--- config.mk ---
export PLATFORM = asap7
export DESIGN_NAME = ex_muldiv_unit_flat
export DESIGN_NICKNAME = d
export VERILOG_FILES = /design/src/rtl/ex_muldiv_unit_if.sv /design/src/rtl/ex_muldiv_unit.sv /design/src/flat_wrapper.sv
export SDC_FILE = /design/constraint.sdc
export NUM_CORES = 1
export LEC_CHECK = 0
export ABC_AREA = 1
export ABC_CLOCK_PERIOD_IN_PS = 1720
export BUFFER_PORTS_ARGS = -buffer_cell BUFx2_ASAP7_75t_R
export CAP_MARGIN = 10
export CORE_ASPECT_RATIO = 0.8
export CORE_MARGIN = 1.5
export CORE_UTILIZATION = 40
export CORNER = TC
export CTS_BUF_LIST = BUFx4_ASAP7_75t_R
export CTS_CLUSTER_DIAMETER = 20
export DETAILED_ROUTE_END_ITERATION = 12
export GPL_TIMING_DRIVEN = 1
export PLACE_DENSITY = 0.65
export SYNTH_ARGS = -nofsm -noshare
export SYNTH_HDL_FRONTEND = slang
export SYNTH_SLANG_ARGS = --single-unit
--- constraint.sdc ---
# times in ps, capacitances in fF
create_clock -name clk_i -period 1720 [get_ports clk_i]
set_clock_uncertainty 20 [all_clocks]
set_input_delay 344 -clock clk_i [delete_from_list [all_inputs] [get_ports clk_i]]
set_output_delay 344 -clock clk_i [all_outputs]
set_load 0.5 [all_outputs]
--- src/rtl/ex_muldiv_unit_if.sv ---
// ex_muldiv_unit_if: pipeline-facing control, forwarding and result bus of ex_muldiv_unit.
interface ex_muldiv_unit_if #(
  parameter int XLEN = 32
);
  logic            Start_i;
  logic            Flush_i;
  logic [2:0]      Funct3_i;
  logic [XLEN-1:0] RS1Data_i;
  logic [XLEN-1:0] RS2Data_i;
  logic [XLEN-1:0] MEMFwd_i;
  logic [XLEN-1:0] WBFwd_i;
  logic [1:0]      ForwardA_i;
  logic [1:0]      ForwardB_i;
  logic            Busy_o;
  logic            Done_o;
  logic [XLEN-1:0] Result_o;

  modport master (
    output Start_i, Flush_i, Funct3_i, RS1Data_i, RS2Data_i,
           MEMFwd_i, WBFwd_i, ForwardA_i, ForwardB_i,
    input  Busy_o, Done_o, Result_o
  );

  modport slave (
    input  Start_i, Flush_i, Funct3_i, RS1Data_i, RS2Data_i,
           MEMFwd_i, WBFwd_i, ForwardA_i, ForwardB_i,
    output Busy_o, Done_o, Result_o
  );
endinterface

--- src/rtl/ex_muldiv_unit.sv ---
// ex_muldiv_unit: iterative RV32M multiply/divide (32 shift-add / restoring-divide steps).
// Optional MULDIV_EARLY_OUT_EN: zero-operand ops jump straight from IDLE to DONE.
module ex_muldiv_unit #(
  parameter int XLEN = 32
) (
  input  logic            clk_i,
  input  logic            rst_i,
  ex_muldiv_unit_if.slave bus
);

  typedef enum logic [1:0] {
    ST_IDLE = 2'd0,
    ST_BUSY = 2'd1,
    ST_DONE = 2'd2
  } state_t;

  localparam logic [5:0] ITER_COUNT = 6'd32;

  function automatic logic signed_a_op(input logic [2:0] f3);
    case (f3)
      3'b001, 3'b010, 3'b100, 3'b110: signed_a_op = 1'b1;
      default:                        signed_a_op = 1'b0;
    endcase
  endfunction

  function automatic logic signed_b_op(input logic [2:0] f3);
    case (f3)
      3'b001, 3'b100, 3'b110: signed_b_op = 1'b1;
      default:                signed_b_op = 1'b0;
    endcase
  endfunction

  state_t              state_r, state_nxt_s;
  logic [5:0]          cnt_r;
  logic [2:0]          funct3_r;
  logic [XLEN-1:0]     op_a_r, op_b_r, mag_b_r, result_r;
  logic                neg_a_r, neg_b_r;
  logic [2*XLEN-1:0]   work_r, work_nxt_s, prod_s;
  logic [XLEN-1:0]     sel_a_s, sel_b_s, mag_a_s, mag_b_s, final_s, rem_s;
  logic                neg_a_s, neg_b_s, start_s, div_zero_s;
  logic [XLEN:0]       sum_s, shifted_s, diff_s;
`ifdef MULDIV_EARLY_OUT_EN
  logic                early_s;
  logic [XLEN-1:0]     early_res_s;
`endif

  assign start_s = (state_r == ST_IDLE) && bus.Start_i && !bus.Flush_i;

  // Forwarding muxes: pick each operand from RF, EX/MEM or MEM/WB.
  always_comb begin
    sel_a_s = bus.RS1Data_i;
    sel_b_s = bus.RS2Data_i;
    case (bus.ForwardA_i)
      2'b10:   sel_a_s = bus.MEMFwd_i;
      2'b01:   sel_a_s = bus.WBFwd_i;
      default: sel_a_s = bus.RS1Data_i;
    endcase
    case (bus.ForwardB_i)
      2'b10:   sel_b_s = bus.MEMFwd_i;
      2'b01:   sel_b_s = bus.WBFwd_i;
      default: sel_b_s = bus.RS2Data_i;
    endcase
  end

  // Sign/magnitude split of the selected operands; the core always runs unsigned.
  always_comb begin
    neg_a_s = signed_a_op(bus.Funct3_i) & sel_a_s[XLEN-1];
    neg_b_s = signed_b_op(bus.Funct3_i) & sel_b_s[XLEN-1];
    mag_a_s = neg_a_s ? -sel_a_s : sel_a_s;
    mag_b_s = neg_b_s ? -sel_b_s : sel_b_s;
  end

  // One iteration: work holds {acc_hi, multiplier} or {remainder, dividend/quotient}.
  always_comb begin
    sum_s     = {1'b0, work_r[2*XLEN-1:XLEN]} +
                (work_r[0] ? {1'b0, mag_b_r} : {(XLEN+1){1'b0}});
    shifted_s = work_r[2*XLEN-1:XLEN-1];
    diff_s    = shifted_s - {1'b0, mag_b_r};
    if (funct3_r[2]) begin
      if (!diff_s[XLEN]) begin
        work_nxt_s = {diff_s[XLEN-1:0], work_r[XLEN-2:0], 1'b1};
      end else begin
        work_nxt_s = {shifted_s[XLEN-1:0], work_r[XLEN-2:0], 1'b0};
      end
    end else begin
      work_nxt_s = {sum_s, work_r[XLEN-1:1]};
    end
  end

  // Sign fix-up and RV32M special cases applied to the last iteration's value.
  always_comb begin
    div_zero_s = (op_b_r == {XLEN{1'b0}});
    prod_s     = (neg_a_r ^ neg_b_r) ? -work_nxt_s : work_nxt_s;
    rem_s      = neg_a_r ? -work_nxt_s[2*XLEN-1:XLEN] : work_nxt_s[2*XLEN-1:XLEN];
    case (funct3_r)
      3'b000:                 final_s = prod_s[XLEN-1:0];
      3'b001, 3'b010, 3'b011: final_s = prod_s[2*XLEN-1:XLEN];
      3'b100:  final_s = div_zero_s ? {XLEN{1'b1}} : prod_s[XLEN-1:0];
      3'b101:  final_s = div_zero_s ? {XLEN{1'b1}} : work_nxt_s[XLEN-1:0];
      3'b110:  final_s = div_zero_s ? op_a_r : rem_s;
      3'b111:  final_s = div_zero_s ? op_a_r : work_nxt_s[2*XLEN-1:XLEN];
      default: final_s = {XLEN{1'b0}};
    endcase
  end

`ifdef MULDIV_EARLY_OUT_EN
  // Zero-operand shortcut: result known at start without iterating.
  always_comb begin
    early_s = (sel_b_s == {XLEN{1'b0}}) ||
              ((sel_a_s == {XLEN{1'b0}}) && !bus.Funct3_i[2]);
    if (bus.Funct3_i[2] && (sel_b_s == {XLEN{1'b0}})) begin
      early_res_s = bus.Funct3_i[1] ? sel_a_s : {XLEN{1'b1}};
    end else begin
      early_res_s = {XLEN{1'b0}};
    end
  end
`endif

  // FSM state register.
  always_ff @(posedge clk_i) begin
    if (rst_i) begin
      state_r <= ST_IDLE;
    end else begin
      state_r <= state_nxt_s;
    end
  end

  // FSM next-state logic; flush wins over everything once an op is in flight.
  always_comb begin
    state_nxt_s = state_r;
    case (state_r)
      ST_IDLE: begin
        if (start_s) begin
`ifdef MULDIV_EARLY_OUT_EN
          state_nxt_s = early_s ? ST_DONE : ST_BUSY;
`else
          state_nxt_s = ST_BUSY;
`endif
        end else begin
          state_nxt_s = ST_IDLE;
        end
      end
      ST_BUSY: begin
        if (bus.Flush_i) begin
          state_nxt_s = ST_IDLE;
        end else if (cnt_r == 6'd1) begin
          state_nxt_s = ST_DONE;
        end else begin
          state_nxt_s = ST_BUSY;
        end
      end
      ST_DONE: state_nxt_s = ST_IDLE;
      default: state_nxt_s = ST_IDLE;
    endcase
  end

  // Operand capture at start (forwarded data is not stable while stalled) and iteration.
  always_ff @(posedge clk_i) begin
    if (rst_i) begin
      cnt_r    <= 6'd0;
      funct3_r <= 3'd0;
      op_a_r   <= {XLEN{1'b0}};
      op_b_r   <= {XLEN{1'b0}};
      mag_b_r  <= {XLEN{1'b0}};
      neg_a_r  <= 1'b0;
      neg_b_r  <= 1'b0;
      work_r   <= {(2*XLEN){1'b0}};
      result_r <= {XLEN{1'b0}};
    end else begin
      case (state_r)
        ST_IDLE: begin
          if (start_s) begin
            cnt_r    <= ITER_COUNT;
            funct3_r <= bus.Funct3_i;
            op_a_r   <= sel_a_s;
            op_b_r   <= sel_b_s;
            mag_b_r  <= mag_b_s;
            neg_a_r  <= neg_a_s;
            neg_b_r  <= neg_b_s;
            work_r   <= {{XLEN{1'b0}}, mag_a_s};
`ifdef MULDIV_EARLY_OUT_EN
            if (early_s) begin
              result_r <= early_res_s;
            end
`endif
          end
        end
        ST_BUSY: begin
          if (!bus.Flush_i) begin
            work_r <= work_nxt_s;
            cnt_r  <= cnt_r - 6'd1;
            if (cnt_r == 6'd1) begin
              result_r <= final_s;
            end
          end
        end
        default: begin
        end
      endcase
    end
  end

  assign bus.Busy_o   = start_s || (state_r == ST_BUSY);
  assign bus.Done_o   = (state_r == ST_DONE);
  assign bus.Result_o = result_r;

endmodule

--- src/flat_wrapper.sv ---
// flat-port wrapper written by rule: the top's interface ports become plain ports
module ex_muldiv_unit_flat 
#(
  parameter int XLEN = 32
)
  (clk_i, rst_i, bus_Start_i, bus_Flush_i, bus_Funct3_i, bus_RS1Data_i, bus_RS2Data_i, bus_MEMFwd_i, bus_WBFwd_i, bus_ForwardA_i, bus_ForwardB_i, bus_Busy_o, bus_Done_o, bus_Result_o);
  ex_muldiv_unit_if #(.XLEN(XLEN)) bus_i ();
  input  logic clk_i;
  input  logic rst_i;
  input wire logic [$bits(bus_i.Start_i)-1:0] bus_Start_i;
  input wire logic [$bits(bus_i.Flush_i)-1:0] bus_Flush_i;
  input wire logic [$bits(bus_i.Funct3_i)-1:0] bus_Funct3_i;
  input wire logic [$bits(bus_i.RS1Data_i)-1:0] bus_RS1Data_i;
  input wire logic [$bits(bus_i.RS2Data_i)-1:0] bus_RS2Data_i;
  input wire logic [$bits(bus_i.MEMFwd_i)-1:0] bus_MEMFwd_i;
  input wire logic [$bits(bus_i.WBFwd_i)-1:0] bus_WBFwd_i;
  input wire logic [$bits(bus_i.ForwardA_i)-1:0] bus_ForwardA_i;
  input wire logic [$bits(bus_i.ForwardB_i)-1:0] bus_ForwardB_i;
  output wire logic [$bits(bus_i.Busy_o)-1:0] bus_Busy_o;
  output wire logic [$bits(bus_i.Done_o)-1:0] bus_Done_o;
  output wire logic [$bits(bus_i.Result_o)-1:0] bus_Result_o;
  assign bus_i.Start_i = bus_Start_i;
  assign bus_i.Flush_i = bus_Flush_i;
  assign bus_i.Funct3_i = bus_Funct3_i;
  assign bus_i.RS1Data_i = bus_RS1Data_i;
  assign bus_i.RS2Data_i = bus_RS2Data_i;
  assign bus_i.MEMFwd_i = bus_MEMFwd_i;
  assign bus_i.WBFwd_i = bus_WBFwd_i;
  assign bus_i.ForwardA_i = bus_ForwardA_i;
  assign bus_i.ForwardB_i = bus_ForwardB_i;
  assign bus_Busy_o = bus_i.Busy_o;
  assign bus_Done_o = bus_i.Done_o;
  assign bus_Result_o = bus_i.Result_o;
  ex_muldiv_unit #(.XLEN(XLEN)) u_core (.clk_i(clk_i), .rst_i(rst_i), .bus(bus_i));
endmodule
--- asap7_excerpts/config.mk ---
# Some lines of asap7/config.mk
# A value set with ?= is a default, which the design's own settings replace.
export DONT_USE_CELLS          = *x1p*_ASAP7* *xp*_ASAP7*
export DONT_USE_CELLS          += SDF* ICG*
export PLACE_DENSITY ?= 0.60
export MIN_ROUTING_LAYER       ?= M2
export MIN_CLK_ROUTING_LAYER   ?= M4
export MAX_ROUTING_LAYER       ?= M7
--- asap7_excerpts/tech.lef ---
# Some lines of asap7/lef/asap7_tech_1x_201209.lef
LAYER M1
  TYPE ROUTING ;
  DIRECTION VERTICAL ;
  PITCH 0.036 ;
  WIDTH 0.018 ;
END M1
LAYER M2
  TYPE ROUTING ;
  DIRECTION HORIZONTAL ;
  WIDTH 0.018 ;
  PITCH 0.045 0.036 ;
END M2
LAYER M3
  TYPE ROUTING ;
  DIRECTION VERTICAL ;
  PITCH 0.036 ;
  WIDTH 0.018 ;
END M3
LAYER M4
  TYPE ROUTING ;
  DIRECTION HORIZONTAL ;
  PITCH 0.048 ;
  WIDTH 0.024 ;
END M4
LAYER M5
  TYPE ROUTING ;
  DIRECTION VERTICAL ;
  PITCH 0.048 ;
  WIDTH 0.024 ;
END M5
LAYER M6
  TYPE ROUTING ;
  DIRECTION HORIZONTAL ;
  PITCH 0.064 ;
  WIDTH 0.032 ;
END M6
LAYER M7
  TYPE ROUTING ;
  DIRECTION VERTICAL ;
  PITCH 0.064 ;
  WIDTH 0.032 ;
  TYPE ROUTING ;
  DIRECTION VERTICAL ;
END M7
# Some lines of asap7/lef/asap7sc7p5t_28_R_1x_220121a.lef
SITE asap7sc7p5t
  CLASS CORE ;
  SIZE 0.054 BY 0.270 ;
END asap7sc7p5t
--- asap7_excerpts/setRC.tcl ---
# Some lines of asap7/setRC.tcl
# kohm/um and fF/um, for estimates until the routed wires are extracted.
set_layer_rc -layer M2 -resistance 4.62311E-02 -capacitance 1.84542E-01
set_layer_rc -layer M3 -resistance 3.63251E-02 -capacitance 1.53955E-01
set_layer_rc -layer M4 -resistance 2.03083E-02 -capacitance 1.89434E-01
set_layer_rc -layer M5 -resistance 1.93005E-02 -capacitance 1.71593E-01
set_layer_rc -layer M6 -resistance 1.18619E-02 -capacitance 1.76146E-01
set_layer_rc -layer M7 -resistance 1.25311E-02 -capacitance 1.47030E-01
set_wire_rc -signal -resistance 3.23151E-02 -capacitance 1.73323E-01
set_wire_rc -clock -resistance 5.13971E-02 -capacitance 1.44549E-01
--- asap7_excerpts/cells.lib ---
/* An excerpt, not the whole library; the values are those that the flow read. It holds, for a
   selection of cell families, the type with the most total area after synthesis of the first run.
   It also covers part of the worst setup path after layout of the first run. Delay tables are given
   for some arcs of that path, cut to the rows and columns near its slews and loads. All files have
   the units and conditions of the first. Other cells, attributes and tables are omitted. */
/* asap7/lib/NLDM/asap7sc7p5t_AO_RVT_TT_nldm_211120.lib.gz */
library (asap7sc7p5t_AO_RVT_TT_nldm_211120) {
  delay_model : table_lookup;
  capacitive_load_unit (1,ff);
  leakage_power_unit : "1pW";
  time_unit : "1ps";
  voltage_unit : "1V";
  nom_temperature : 25;
  nom_voltage : 0.7;
  operating_conditions (PVT_0P7V_25C) {
    process : 1;
    temperature : 25;
    voltage : 0.7;
  }
  cell (AOI21x1_ASAP7_75t_R) {
    area : 0.11664;
    leakage_power () {
      value : 126.959;
    }
    pin (Y) {
      direction : output;
      function : "(!A1 * !B) + (!A2 * !B)";
    }
    pin (A1) {
      direction : input;
      capacitance : 1.11252;
      rise_capacitance : 1.09883;
      fall_capacitance : 1.11252;
    }
    pin (A2) {
      direction : input;
      capacitance : 0.963289;
      rise_capacitance : 0.963289;
      fall_capacitance : 0.962465;
    }
    pin (B) {
      direction : input;
      capacitance : 1.13437;
      rise_capacitance : 1.13437;
      fall_capacitance : 1.1324;
    }
  }
}
/* asap7/lib/NLDM/asap7sc7p5t_INVBUF_RVT_TT_nldm_220122.lib.gz */
library (asap7sc7p5t_INVBUF_RVT_TT_nldm_211120) {
  lu_table_template (delay_template_7x7_x1) {
    variable_1 : input_net_transition;
    variable_2 : total_output_net_capacitance;
  }
  cell (BUFx2_ASAP7_75t_R) {
    area : 0.0729;
    pin (Y) {
      direction : output;
      function : "A";
      timing () {
        related_pin : "A";
        timing_sense : positive_unate;
        timing_type : combinational;
        cell_rise (delay_template_7x7_x1) {
          index_1 ("5, 10");
          index_2 ("1.44, 2.88, 5.76");
          values ( \
            "17.1391, 20.4947, 26.5415", \
            "18.9382, 22.2233, 28.3809" \
          );
        }
      }
    }
    pin (A) {
      direction : input;
      capacitance : 0.534279;
      rise_capacitance : 0.534279;
      fall_capacitance : 0.53423;
    }
  }
  cell (INVx1_ASAP7_75t_R) {
    area : 0.04374;
    pin (Y) {
      direction : output;
      function : "!A";
      timing () {
        related_pin : "A";
        timing_sense : negative_unate;
        timing_type : combinational;
        cell_fall (delay_template_7x7_x1) {
          index_1 ("10, 20, 40");
          index_2 ("1.44, 2.88");
          values ( \
            "10.1596, 14.8368", \
            "13.3743, 18.4017", \
            "17.8226, 24.5832" \
          );
        }
      }
    }
    pin (A) {
      direction : input;
      capacitance : 0.619928;
      rise_capacitance : 0.619928;
      fall_capacitance : 0.619647;
    }
  }
}
/* asap7/lib/NLDM/asap7sc7p5t_SEQ_RVT_TT_nldm_220123.lib */
library (asap7sc7p5t_SEQ_RVT_TT_nldm_220123) {
  cell (DFFHQNx1_ASAP7_75t_R) {
    area : 0.2916;
    leakage_power () {
      value : 229.737;
    }
    pin (QN) {
      direction : output;
      function : "IQN";
    }
    pin (CLK) {
      direction : input;
      capacitance : 0.474736;
      rise_capacitance : 0.474467;
      fall_capacitance : 0.474736;
    }
    pin (D) {
      direction : input;
      capacitance : 0.558822;
      rise_capacitance : 0.558822;
      fall_capacitance : 0.555706;
    }
    ff (IQN,IQNN) {
      clocked_on : "CLK";
      next_state : "!D";
    }
  }
}
/* asap7/lib/NLDM/asap7sc7p5t_SIMPLE_RVT_TT_nldm_211120.lib.gz */
library (asap7sc7p5t_SIMPLE_RVT_TT_nldm_211120) {
  lu_table_template (delay_template_7x7_x1) {
    variable_1 : input_net_transition;
    variable_2 : total_output_net_capacitance;
  }
  cell (AND2x2_ASAP7_75t_R) {
    area : 0.08748;
    pin (Y) {
      direction : output;
      function : "(A * B)";
      timing () {
        related_pin : "B";
        timing_sense : positive_unate;
        timing_type : combinational;
        cell_rise (delay_template_7x7_x1) {
          index_1 ("40, 80, 160");
          index_2 ("1.44, 2.88");
          values ( \
            "29.1856, 32.8519", \
            "35.9253, 39.6315", \
            "44.7857, 48.6958" \
          );
        }
      }
    }
    pin (A) {
      direction : input;
      capacitance : 0.483326;
      rise_capacitance : 0.483326;
      fall_capacitance : 0.470103;
    }
    pin (B) {
      direction : input;
      capacitance : 0.526322;
      rise_capacitance : 0.526025;
      fall_capacitance : 0.526322;
    }
  }
  cell (NAND2x1_ASAP7_75t_R) {
    area : 0.08748;
    leakage_power () {
      value : 91.2355;
    }
    pin (Y) {
      direction : output;
      function : "(!A) + (!B)";
      timing () {
        related_pin : "B";
        timing_sense : negative_unate;
        timing_type : combinational;
        cell_fall (delay_template_7x7_x1) {
          index_1 ("10, 20, 40");
          index_2 ("2.88, 5.76");
          values ( \
            "14.4145, 22.6994", \
            "17.7457, 25.9856", \
            "23.1671, 32.7547" \
          );
        }
      }
    }
    pin (A) {
      direction : input;
      capacitance : 0.990183;
      rise_capacitance : 0.990183;
      fall_capacitance : 0.953971;
    }
    pin (B) {
      direction : input;
      capacitance : 0.990331;
      rise_capacitance : 0.988843;
      fall_capacitance : 0.990331;
    }
  }
  cell (NOR2x1_ASAP7_75t_R) {
    area : 0.08748;
    pin (Y) {
      direction : output;
      function : "(!A * !B)";
      timing () {
        related_pin : "B";
        timing_sense : negative_unate;
        timing_type : combinational;
        cell_fall (delay_template_7x7_x1) {
          index_1 ("10, 20, 40");
          index_2 ("0.72, 1.44, 2.88");
          values ( \
            "9.06089, 11.5417, 16.4448", \
            "11.6821, 14.8341, 19.867", \
            "15.2783, 19.5744, 26.2043" \
          );
        }
      }
    }
    pin (A) {
      direction : input;
      capacitance : 1.00136;
      rise_capacitance : 0.963743;
      fall_capacitance : 1.00136;
    }
    pin (B) {
      direction : input;
      capacitance : 1.01718;
      rise_capacitance : 1.01718;
      fall_capacitance : 1.01471;
    }
  }
  cell (OR4x1_ASAP7_75t_R) {
    area : 0.10206;
    pin (Y) {
      direction : output;
      function : "(A) + (B) + (C) + (D)";
      timing () {
        related_pin : "A";
        timing_sense : positive_unate;
        timing_type : combinational;
        cell_fall (delay_template_7x7_x1) {
          index_1 ("10, 20, 40");
          index_2 ("2.88, 5.76, 11.52");
          values ( \
            "43.2247, 54.2586, 73.9771", \
            "45.5377, 56.5837, 76.3293", \
            "51.1899, 62.2446, 81.9758" \
          );
        }
      }
    }
    pin (A) {
      direction : input;
      capacitance : 0.596175;
      rise_capacitance : 0.596175;
      fall_capacitance : 0.592498;
    }
    pin (B) {
      direction : input;
      capacitance : 0.551855;
      rise_capacitance : 0.541074;
      fall_capacitance : 0.551855;
    }
    pin (C) {
      direction : input;
      capacitance : 0.547777;
      rise_capacitance : 0.537029;
      fall_capacitance : 0.547777;
    }
    pin (D) {
      direction : input;
      capacitance : 0.567232;
      rise_capacitance : 0.554792;
      fall_capacitance : 0.567232;
    }
  }
}
## Use of the excerpt's cells after synthesis of the first run

Cells by type:

| library cell | count | total area (µm²) |
|---|---|---|
| DFFHQNx1 | 204 | 59.486 |
| AOI21x1 | 357 | 41.640 |
| NAND2x1 | 347 | 30.356 |
| NOR2x1 | 323 | 28.256 |
| INVx1 | 463 | 20.252 |
| AND2x2 | 170 | 14.872 |
| BUFx2 | 137 | 9.987 |
| OR4x1 | 3 | 0.306 |
| other types (38) | 1426 | 163.442 |
| total | 3430 | 368.597 |

## Worst setup path after layout of the first run, arc by arc

Loads are pin plus wire capacitance. Wire resistance can move a delay away from a plain table lookup.

- Path type: input to register
- Input arrival: 344.0 ps

Arcs:

| library cell | arc | edges | wire delay to the input (ps) | input slew (ps) | fanout | output load (fF) | cell delay (ps) |
|---|---|---|---|---|---|---|---|
| BUFx2 | A->Y | rise->rise | 0.1 | 0.2 | 2 | 2.92 | 18.5 |
| INVx1 | A->Y | rise->fall | 0.9 | 17.6 | 2 | 1.78 | 13.7 |
| NOR2x1 | B->Y | fall->rise | 0.1 | 16.3 | 33 | 18.66 | 79.0 |
| NOR2x1 | A->Y | rise->fall | 2.6 | 174.4 | 1 | 0.65 | 33.5 |
| BUFx3 | A->Y | fall->fall | 0.0 | 35.3 | 32 | 31.42 | 55.9 |
| AO21x1 | A2->Y | fall->fall | 1.7 | 84.5 | 4 | 2.92 | 44.4 |
| OR3x1 | B->Y | fall->fall | 0.4 | 26.3 | 2 | 2.12 | 38.7 |
| NOR2x1 | B->Y | fall->rise | 0.1 | 22.0 | 3 | 3.13 | 23.1 |
| NAND3x1 | A->Y | rise->fall | 0.2 | 33.5 | 2 | 1.94 | 17.6 |
| OR2x2 | B->Y | fall->fall | 0.1 | 22.6 | 3 | 2.81 | 31.3 |
| OR4x1 | A->Y | fall->fall | 0.2 | 16.1 | 3 | 3.62 | 47.2 |
| NOR2x1 | B->Y | fall->rise | 0.5 | 35.1 | 7 | 5.53 | 36.7 |
| AND2x2 | B->Y | rise->rise | 0.6 | 56.2 | 1 | 1.08 | 31.0 |
| NAND2x1 | B->Y | rise->fall | 0.1 | 11.5 | 3 | 3.18 | 15.6 |
| NOR2x1 | B->Y | fall->rise | 0.3 | 29.7 | 2 | 2.39 | 22.3 |
| NAND2x1 | B->Y | rise->fall | 0.1 | 29.3 | 3 | 2.89 | 20.2 |
| NOR2x1 | B->Y | fall->rise | 0.2 | 25.5 | 2 | 2.14 | 20.1 |
| NOR2x1 | B->Y | rise->fall | 0.1 | 26.4 | 1 | 1.00 | 14.2 |
| XOR2x2 | A->Y | fall->fall | 0.1 | 36.3 | 1 | 1.04 | 35.0 |
| AOI21x1 | A2->Y | fall->rise | 0.1 | 11.2 | 1 | 0.68 | 11.8 |

- Data arrival time: 962.5 ps
- Data required time: 1778.3 ps
- Path slack: 815.8 ps

==> results of run 1 <==
[layer usage]
metal / GRT usage [%] / wire, µm
M7: 0 / 0
M3: 20.5 / 4750
M6: 0.115 / 22
M2: 32.8 / 4820
M5: 1.75 / 246
M4: 6.94 / 2210
[through the flow]
stage / cells / util (%) / hold slack, ps / instance area (µm²)
floorplan: 3430 / - / 38.2 / 369
global placement: 3714 / 41.2 / 42.6 / 378
detailed placement: 3714 / 41.2 / 42.5 / 378
CTS: 3782 / 42.0 / 43.3 / 384
global route: 3782 / 42.0 / 46.0 / 384
finish: 3782 / 42.0 / 43.4 / 384
[cell families (layout without fill, tap and decap cells)]
kind of cell    count (synthesis)  count (layout)  share of synthesized area, %
simple gates                 1141            1141                          28.9
xor+xnor                      152             152                          6.66
compound gates               1290            1290                          38.9
buf+inv                       638             739                          9.23
fa+ha+maj                       5               5                         0.218
flops                         204             204                          16.1
[worst reg2reg max path: stages (launching register included)]
cell and delay (ps):
DFFHQNx1 75, INVx1 29, NOR2x1 18, FAx1 38, INVx1 26, NOR2x1 17, OAI21x1 15, OAI21x1 25
NAND2x1 19, AOI21x1 21, OAI21x1 30, NAND2x2 22, BUFx3 74, NAND2x1 54, NAND2x1 20, AOI21x1 32
NAND2x2 66, NOR3x1 48, NAND3x1 43, OAI21x1 31, OAI21x1 30, AND2x2 34, NOR2x1 13, OAI21x1 26
AOI21x1 15
[Yosys cell counts (4+ instances only)]
library cell | number | area share (%)
INVx1 | 463 | 5.5
AOI21x1 | 357 | 11
NAND2x1 | 347 | 8.2
AO21x1 | 326 | 7.7
NOR2x1 | 323 | 7.7
OAI21x1 | 253 | 8.0
DFFHQNx1 | 204 | 16
AND2x2 | 170 | 4.0
OA21x2 | 149 | 4.1
BUFx2 | 137 | 2.7
AO22x1 | 130 | 4.6
AND3x1 | 112 | 2.7
XOR2x2 | 109 | 4.7
OR3x1 | 38 | 0.90
XNOR2x2 | 32 | 1.4
NAND3x1 | 30 | 1.3
AND4x1 | 29 | 0.80
OR2x2 | 27 | 0.64
OA211x2 | 21 | 0.66
NAND2x2 | 20 | 0.79
AOI221x1 | 19 | 1.1
NOR2x2 | 16 | 0.63
INVx2 | 13 | 0.21
AO221x1 | 12 | 0.47
NOR3x1 | 12 | 0.52
BUFx3 | 11 | 0.26
OAI22x1 | 9 | 0.36
BUFx6f | 8 | 0.32
XOR2x1 | 8 | 0.38
AND5x1 | 6 | 0.19
AO32x1 | 5 | 0.16
OA22x2 | 4 | 0.16
OR5x1 | 4 | 0.13
[path summary, 6_finish.rpt]
path                     start  depth (start not counted)                       to
max          bus_ForwardB_i[0]                         20       u_core.mag_b_r[29]
min          u_core.op_b_r[22]                          1        u_core.op_b_r[22]
max reg2reg  u_core.work_r[31]                         24  u_core.bus.Result_o[23]
min reg2reg  u_core.op_b_r[22]                          1        u_core.op_b_r[22]
[where the power goes]
part	switching [mW]	internal, mW
clock	0.0579	0.0612
sequential	0.00943	0.151
combinational	0.139	0.0888
[sequential cells by signal, summed over array words and instances (netlist names), 2 cells and up]
register	cells
u_core.bus.Result_o	32
u_core.state_r	2
u_core.op_b_r	31
u_core.funct3_r	3
u_core.op_a_r	32
u_core.mag_b_r	32
u_core.cnt_r	6
u_core.work_r	64
[area by class of cell]
class | count | share of cell area [%]
well taps | 251 | 1.91
inverters | 478 | 5.53
flip-flops and latches | 204 | 15.5
repair buffers | 193 | 3.76
clock buffers | 58 | 1.54
clock inverters | 10 | 0.163
multi-input cells | 2588 | 71.6
==> results.py, run 1 <==
metrics = {
    "final_layout": {
        "area_growth_pct": 4.21,
        "drive_gt1_share_pct": 23.7,
        "regArea_um2": 59.5,
        "fin_nets": 3645,
        "fill_cells": 4888,
        "layout_common_cells": "INVx1, AOI21x1, NAND2x1",
        "multi_input_area_um2": 275,
        "final_common_cell": "INVx1",
        "insertedDiodeCount": 0,
    },
    "sta": {
        "tightest_slew_ps": 281,
        "period_needed_ps": 904,
        "tns_ps": 0,
        "hold_viol": 0,
        "setup_violations": 0,
        "layout_setup_ws_ps": 816,
        "fmax_mhz": 1110,
        "rsz0062_at_grt": "no",
        "fin_crit_sh_pct": 52.6,
        "maxSlewViolCount": 0,
        "slew_headroom_pct": 12.2,
    },
    "logic_synthesis": {
        "netlist_instances": 3430,
        "ys_types": 46,
        "synthFlopType": "DFFHQNx1",
        "yosysWarnings": 1,
        "yosysSeqAreaShare_pct": 16.1,
        "syn-num-nets": 3571,
        "ys_ff_latch": 204,
        "synth_area_per_cell_um2": 0.107,
        "ys_async_sr_fraction_pct": 0,
        "netlist_area_um2": 369,
    },
    "setup_path": {
        "path_common_cell": "NOR2x1",
        "r2r_slack_ps": 868,
        "worst_ep_arrival_time_ps": 962,
        "critPathKind": "primary input to flop",
        "worst-path-buf-inv": 3,
        "crit_chain": "BUFx2, INVx1, NOR2x1, NOR2x1, BUFx3, AO21x1, OR3x1, NOR2x1, NAND3x1, OR2x2, OR4x1, NOR2x1, AND2x2, NAND2x1, NOR2x1, NAND2x1, NOR2x1, NOR2x1, XOR2x2, AOI21x1",
        "worstPathMaxFanout": 33,
        "max_stage_delay_ps": 79,
        "crit_family": "simple AND/OR/NAND/NOR gates",
        "crit_path_end_kind": "flop",
        "crit_required_ps": 1778,
        "critPathSlowestCell": "NOR2x1",
        "start_kind": "primary input",
    },
    "cts": {
        "clock-sinks": 204,
        "cts_resized": 0,
        "numCtsBuffers": 39,
        "clk_pin_slew_ps": 18,
        "clkLatencyLatePin_ps": 102,
        "ctsHoldBuffers": 0,
        "tritoncts": "done",
        "h-tree-depth": 2,
        "cts_root_buf": "BUFx4",
        "cts_setup_buffers": 0,
        "cts_buffer_depth": 3,
    },
    "routing": {
        "routed_wl_um": 12000,
        "wl_per_cell_um": 3.19,
        "vias": 31928,
        "drt_pre_antenna_iters": 4,
        "drt.antenna.violating_nets": 0,
        "drc": 0,
        "drt_iter0_drc": 706,
        "viasPerCell": 8.44,
    },
    "power": {
        "p_leak_nw": 351,
        "p_total_mw": 0.507,
        "peakVddDrop_mv": 0.519,
        "powerDensity_nw_per_um2": 1320,
    },
    "floorplan": {
        "start_util_pct": 40.3,
        "die_w_um": 36.9,
        "fp.dieArea_um2": 1110,
        "coreArea_um2": 916,
        "io_pins": 173,
        "rows": 100,
        "die_h_um": 30.2,
    },
    "placed_design": {
        "dp_hpwl_um": 9720,
        "gp_congestion": 0.668,
        "port_buffers": 172,
        "dp_worst_setup_slack_ps": 723,
    },
    "grt": {
        "grt_max_degree": 67,
        "grt_pass1_vias": 26307,
        "grt_pass1_wl_um": 16900,
        "grt.total_usage_pct": 12.6,
        "grt.overflow.total": 0,
    },
    "hold_path": {
        "hp-class": "flop to flop",
    },
    "run": {
        "maxCapViolations": 0,
    },
    "outcome": {
        "outcome": "complete, no violations",
    },
}
Power figures use the tool's default switching activity.
==> run 2, diff against run 1 <==
- ABC_CLOCK_PERIOD_IN_PS: 1720 -> 810
- PLACE_DENSITY: 0.65 -> 0.67
- clock period: 1720 -> 810 ps (I/O delays scaled with it)
==> results.py, run 2 (synthesis results as in run 1) <==
metrics = {
    "power": {
        "pwr-share-clk_pct": 22.6,
        "p_leak_nw": 354,
        "p_int_mw": 0.625,
        "p_switching_mw": 0.439,
        "p_seq_share_pct": 31.8,
        "powerDensity_nw_per_um2": 2760,
        "p_total_mw": 1.06,
        "power_frac_comb_pct": 45.6,
        "peakVddDrop_mv": 0.961,
        "p_sw_share_pct": 41.2,
    },
    "cts": {
        "h-tree-depth": 2,
        "clock-sinks": 204,
        "clkLatencyLatePin_ps": 103,
        "cts_setup_buffers": 0,
        "cts_buffer_depth": 3,
        "ctsHoldBuffers": 0,
        "cts_resized": 0,
        "numCtsBuffers": 39,
        "cts_root_buf": "BUFx4",
        "tritoncts": "done",
        "clk_pin_slew_ps": 19,
    },
    "sta": {
        "tns_ps": 0,
        "hold-worst-slack_ps": 41.9,
        "period_needed_ps": 758,
        "rsz0062_at_grt": "no",
        "fin_crit_sh_pct": 93.6,
        "tightest_slew_ps": 245,
        "fmax_mhz": 1320,
        "setup_violations": 0,
        "maxSlewViolCount": 0,
        "layout_setup_ws_ps": 52.0,
        "hold_viol": 0,
        "slew_headroom_pct": 23.4,
    },
    "floorplan": {
        "coreArea_um2": 916,
        "fp.dieArea_um2": 1110,
        "start_util_pct": 40.3,
        "io_pins": 173,
        "die_w_um": 36.9,
        "die_h_um": 30.2,
        "rows": 100,
    },
    "setup_path": {
        "crit_path_end_kind": "flop",
        "critPathKind": "flop to flop",
        "r2r_cells": 25,
        "r2r_slack_ps": 52,
        "crit_required_ps": 865,
        "worstPathMaxFanout": 31,
        "worst_ep_arrival_time_ps": 813,
        "timing.rr.start": "u_core.work_r[31]",
        "start_kind": "flop",
        "rr_endpoint": "u_core.bus.Result_o[24]",
    },
    "final_layout": {
        "fill_cells": 4830,
        "area_growth_pct": 4.65,
        "layout_common_cells": "INVx1, AOI21x1, NAND2x1",
        "drive_gt1_share_pct": 24.1,
        "top_register": "u_core.work_r",
        "largest_reg_flops": 64,
        "final_common_cell": "INVx1",
        "fin_util_pct": 42.1,
        "finish.instance_area_um2": 386,
        "insertedDiodeCount": 0,
        "instances_no_fill": 3799,
        "fin_nets": 3662,
    },
    "hold_path": {
        "hold-path-cell-count": 1,
        "hold_path_end": "u_core.state_r[1]",
        "hp-class": "flop to flop",
        "min-delay-start": "u_core.state_r[1]",
    },
    "routing": {
        "wl_per_cell_um": 3.16,
        "drt_pre_antenna_iters": 4,
        "vias": 32033,
        "dr_wl_m4_um": 2420,
        "drt.antenna.violating_nets": 0,
        "drc": 0,
        "drt_iter0_drc": 589,
        "maxUsedRoutingLayer": "M6",
        "routed_wl_um": 12000,
        "viasPerCell": 8.43,
        "dr_wl_m3_um": 4720,
        "wl_m2_um": 4700,
    },
    "grt": {
        "grt_pass1_vias": 26485,
        "grt_pass1_wl_um": 16900,
        "grt.overflow.total": 0,
        "grt_max_degree": 74,
        "grt.total_usage_pct": 12.5,
    },
    "placed_design": {
        "dp_cells": 3731,
        "dp_worst_setup_slack_ps": 58.6,
        "dpl-instance-area_um2": 380,
        "port_buffers": 172,
        "dp_hpwl_um": 9680,
        "gp_congestion": 0.696,
    },
    "outcome": {
        "outcome": "complete, no violations",
    },
    "run": {
        "maxCapViolations": 0,
    },
}
[run 2: changes by cell type in the layout (fill, tap and decap cells not counted), sizes merged]
cell  change
BUF       +9
INV       +8
[run 2: critical path: stages, from the launching register on]
cell and delay [ps]:
DFFHQNx1 69, INVx1 26, NOR2x1 18, FAx1 38, INVx1 25, NOR2x1 16
OAI21x1 15, OAI21x1 25, NAND2x1 15, AOI21x1 19, OAI21x1 26, NAND2x2 55
BUFx6f 53, OAI21x1 18, OAI21x1 53, INVx2 23, NOR2x1 28, NAND2x1 21
NOR2x1 22, INVx2 15, NAND2x1 15, NAND3x1 18, XOR2x1 29, OAI21x1 16
OAI21x1 17, AOI21x1 14
[run 2: area by class of cell]
cell class	count	area, µm²	share of cell area (%)
multi-input combinational	2588	275	71.3
sequential	204	59.5	15.4
inverter	478	21.2	5.50
timing repair buffer	210	16.4	4.25
tap	251	7.32	1.90
clock buffer	50	5.10	1.32
clock inverter	18	1.09	0.283
[run 2: power groups by stage]
stage / Sequential [mW] / Clock, mW / Combinational (mW)
after global placement: 0.349 / 0 / 0.473
after floorplan: 0.343 / 0 / 0.407
after global routing: 0.339 / 0.252 / 0.499
after CTS: 0.338 / 0.241 / 0.476
final: 0.339 / 0.240 / 0.485
after detailed placement: 0.349 / 0 / 0.475
[run 2: routing by layer]
layer | track usage [%] | up-vias
M7 | 0 | -
M6 | 0 | 0
M5 | 1.01 | 18
M4 | 8.27 | 190
M3 | 20.4 | 2906
M2 | 32.0 | 17262
M1 | - | 11657
[run 2: worst max-delay path by stage]
stage | cells past startpoint | end | slack [ps] | startpoint
floorplan | 18 | u_core.mag_b_r[29] | 177 | bus_ForwardB_i[0]
global placement | 19 | u_core.mag_b_r[29] | 63 | bus_ForwardB_i[1]
detailed placement | 19 | u_core.mag_b_r[29] | 59 | bus_ForwardB_i[1]
CTS | 25 | u_core.bus.Result_o[24] | 75 | u_core.work_r[31]
global route | 25 | u_core.bus.Result_o[24] | 38 | u_core.work_r[31]
finish | 25 | u_core.bus.Result_o[24] | 52 | u_core.work_r[31]
==> run 3, diff against run 2 <==
- CTS_BUF_LIST: BUFx4_ASAP7_75t_R -> BUFx8_ASAP7_75t_R
- SKIP_LAST_GASP: unset -> 1
==> results.py, run 3 (synthesis results as in run 1) <==
metrics = {
    "outcome": {
        "outcome": "complete, no violations",
    },
    "final_layout": {
        "area_growth_pct": 4.68,
        "regArea_um2": 59.5,
        "instances_no_fill": 3778,
        "finish.instance_area_um2": 386,
        "layout_common_cells": "INVx1, AOI21x1, NAND2x1",
        "fin_nets": 3650,
        "multi_input_area_um2": 275,
        "top_register": "u_core.work_r",
        "insertedDiodeCount": 0,
        "final_common_cell": "INVx1",
        "largest_reg_flops": 64,
        "fill_cells": 4816,
        "fin_util_pct": 42.1,
        "drive_gt1_share_pct": 23.3,
    },
    "placed_design": {
        "dp_worst_setup_slack_ps": 58.6,
        "dpl-instance-area_um2": 380,
        "dp_cells": 3731,
        "port_buffers": 172,
        "gp_congestion": 0.696,
        "dp_hpwl_um": 9680,
    },
    "setup_path": {
        "critPathKind": "flop to flop",
        "crit_family": "compound AO/OA/AOI/OAI gates",
        "path_common_cell": "OAI21x1",
        "crit_chain": "INVx1, NOR2x1, FAx1, INVx1, NOR2x1, OAI21x1, OAI21x1, NAND2x1, AOI21x1, OAI21x1, NAND2x2, BUFx6f, OAI21x1, OAI21x1, INVx2, NOR2x1, NAND2x1, INVx1, NAND2x1, OA21x2, OR3x1, AOI21x1, OAI21x1, AOI21x1",
        "crit_path_end_kind": "flop",
        "start_kind": "flop",
        "critPathSlowestCell": "DFFHQNx1",
        "max_stage_delay_ps": 69,
        "worstPathMaxFanout": 31,
        "worst_ep_arrival_time_ps": 799,
        "worst-path-buf-inv": 5,
        "crit_required_ps": 859,
    },
    "cts": {
        "tritoncts": "done",
        "cts_resized": 0,
        "ctsHoldBuffers": 0,
        "clk_pin_slew_ps": 15,
        "numCtsBuffers": 27,
        "cts_root_buf": "BUFx8",
        "clock-sinks": 204,
        "cts_buffer_depth": 3,
        "cts_setup_buffers": 0,
        "h-tree-depth": 1,
        "clkLatencyLatePin_ps": 92,
    },
    "sta": {
        "setup_violations": 0,
        "tns_ps": 0,
        "tightest_slew_ps": 250,
        "rsz0062_at_grt": "no",
        "slew_headroom_pct": 21.7,
        "hold-worst-slack_ps": 39.2,
        "period_needed_ps": 750,
        "maxSlewViolCount": 0,
        "fin_crit_sh_pct": 92.6,
        "hold_viol": 0,
        "layout_setup_ws_ps": 60.1,
        "fmax_mhz": 1330,
    },
    "hold_path": {
        "hp-class": "flop to flop",
    },
    "grt": {
        "grt.total_usage_pct": 12.4,
        "grt_pass1_vias": 26295,
        "grt_max_degree": 74,
        "grt_pass1_wl_um": 16800,
        "grt.overflow.total": 0,
    },
    "routing": {
        "wl_per_cell_um": 3.16,
        "drt.antenna.violating_nets": 0,
        "routed_wl_um": 12000,
        "drt_pre_antenna_iters": 5,
        "drt_iter0_drc": 603,
        "viasPerCell": 8.43,
        "drc": 0,
        "vias": 31851,
    },
    "floorplan": {
        "die_h_um": 30.2,
        "rows": 100,
        "die_w_um": 36.9,
        "coreArea_um2": 916,
        "io_pins": 173,
        "fp.dieArea_um2": 1110,
        "start_util_pct": 40.3,
    },
    "power": {
        "peakVddDrop_mv": 1.23,
        "p_leak_nw": 356,
        "powerDensity_nw_per_um2": 2800,
        "p_total_mw": 1.08,
    },
    "run": {
        "maxCapViolations": 0,
    },
}
[run 3: cell types whose count changed in the layout (fill, tap and decap cells not counted), moves of 2 or more]
cell | previous run | this run
BUFx4 | 50 | 0
BUFx8 | 0 | 31
INVx2 | 32 | 18
INVx1 | 459 | 469
INVx3 | 4 | 6
[run 3: path summary, 6_finish.rpt]
path | start | endpoint | slack [ps] | cells past startpoint
max | u_core.work_r[31] | u_core.bus.Result_o[20] | 60 | 24
min | u_core.state_r[1] | u_core.state_r[0] | 39 | 1
max reg2reg | u_core.work_r[31] | u_core.bus.Result_o[20] | 60 | 24
min reg2reg | u_core.state_r[1] | u_core.state_r[0] | 39 | 1
[run 3: metal layers]
layer	vias to the layer above	part of all wire [%]	wire [µm]	track usage, %
M7	-	0	0	0
M3	2932	39	4710	20.4
M5	12	1.1	132	0.891
M4	198	20	2420	8.10
M6	0	0.059	7	0
M1	11624	-	-	-
M2	17085	39	4690	32.1
[run 3: area by class of cell]
cell class	instances	share of cell area, %
Multi-Input combinational cell	2588	71.3
Timing Repair Buffer	210	4.25
Sequential cell	204	15.4
Tap cell	251	1.90
Clock inverter	16	0.231
Inverter	478	5.50
Clock buffer	31	1.41
[run 3: where the power goes]
part	leakage, nW	switching [mW]	internal (mW)	total (mW)
logic	302	0.294	0.190	0.484
clock network	8.14	0.121	0.134	0.255
registers	45.4	0.0186	0.322	0.340
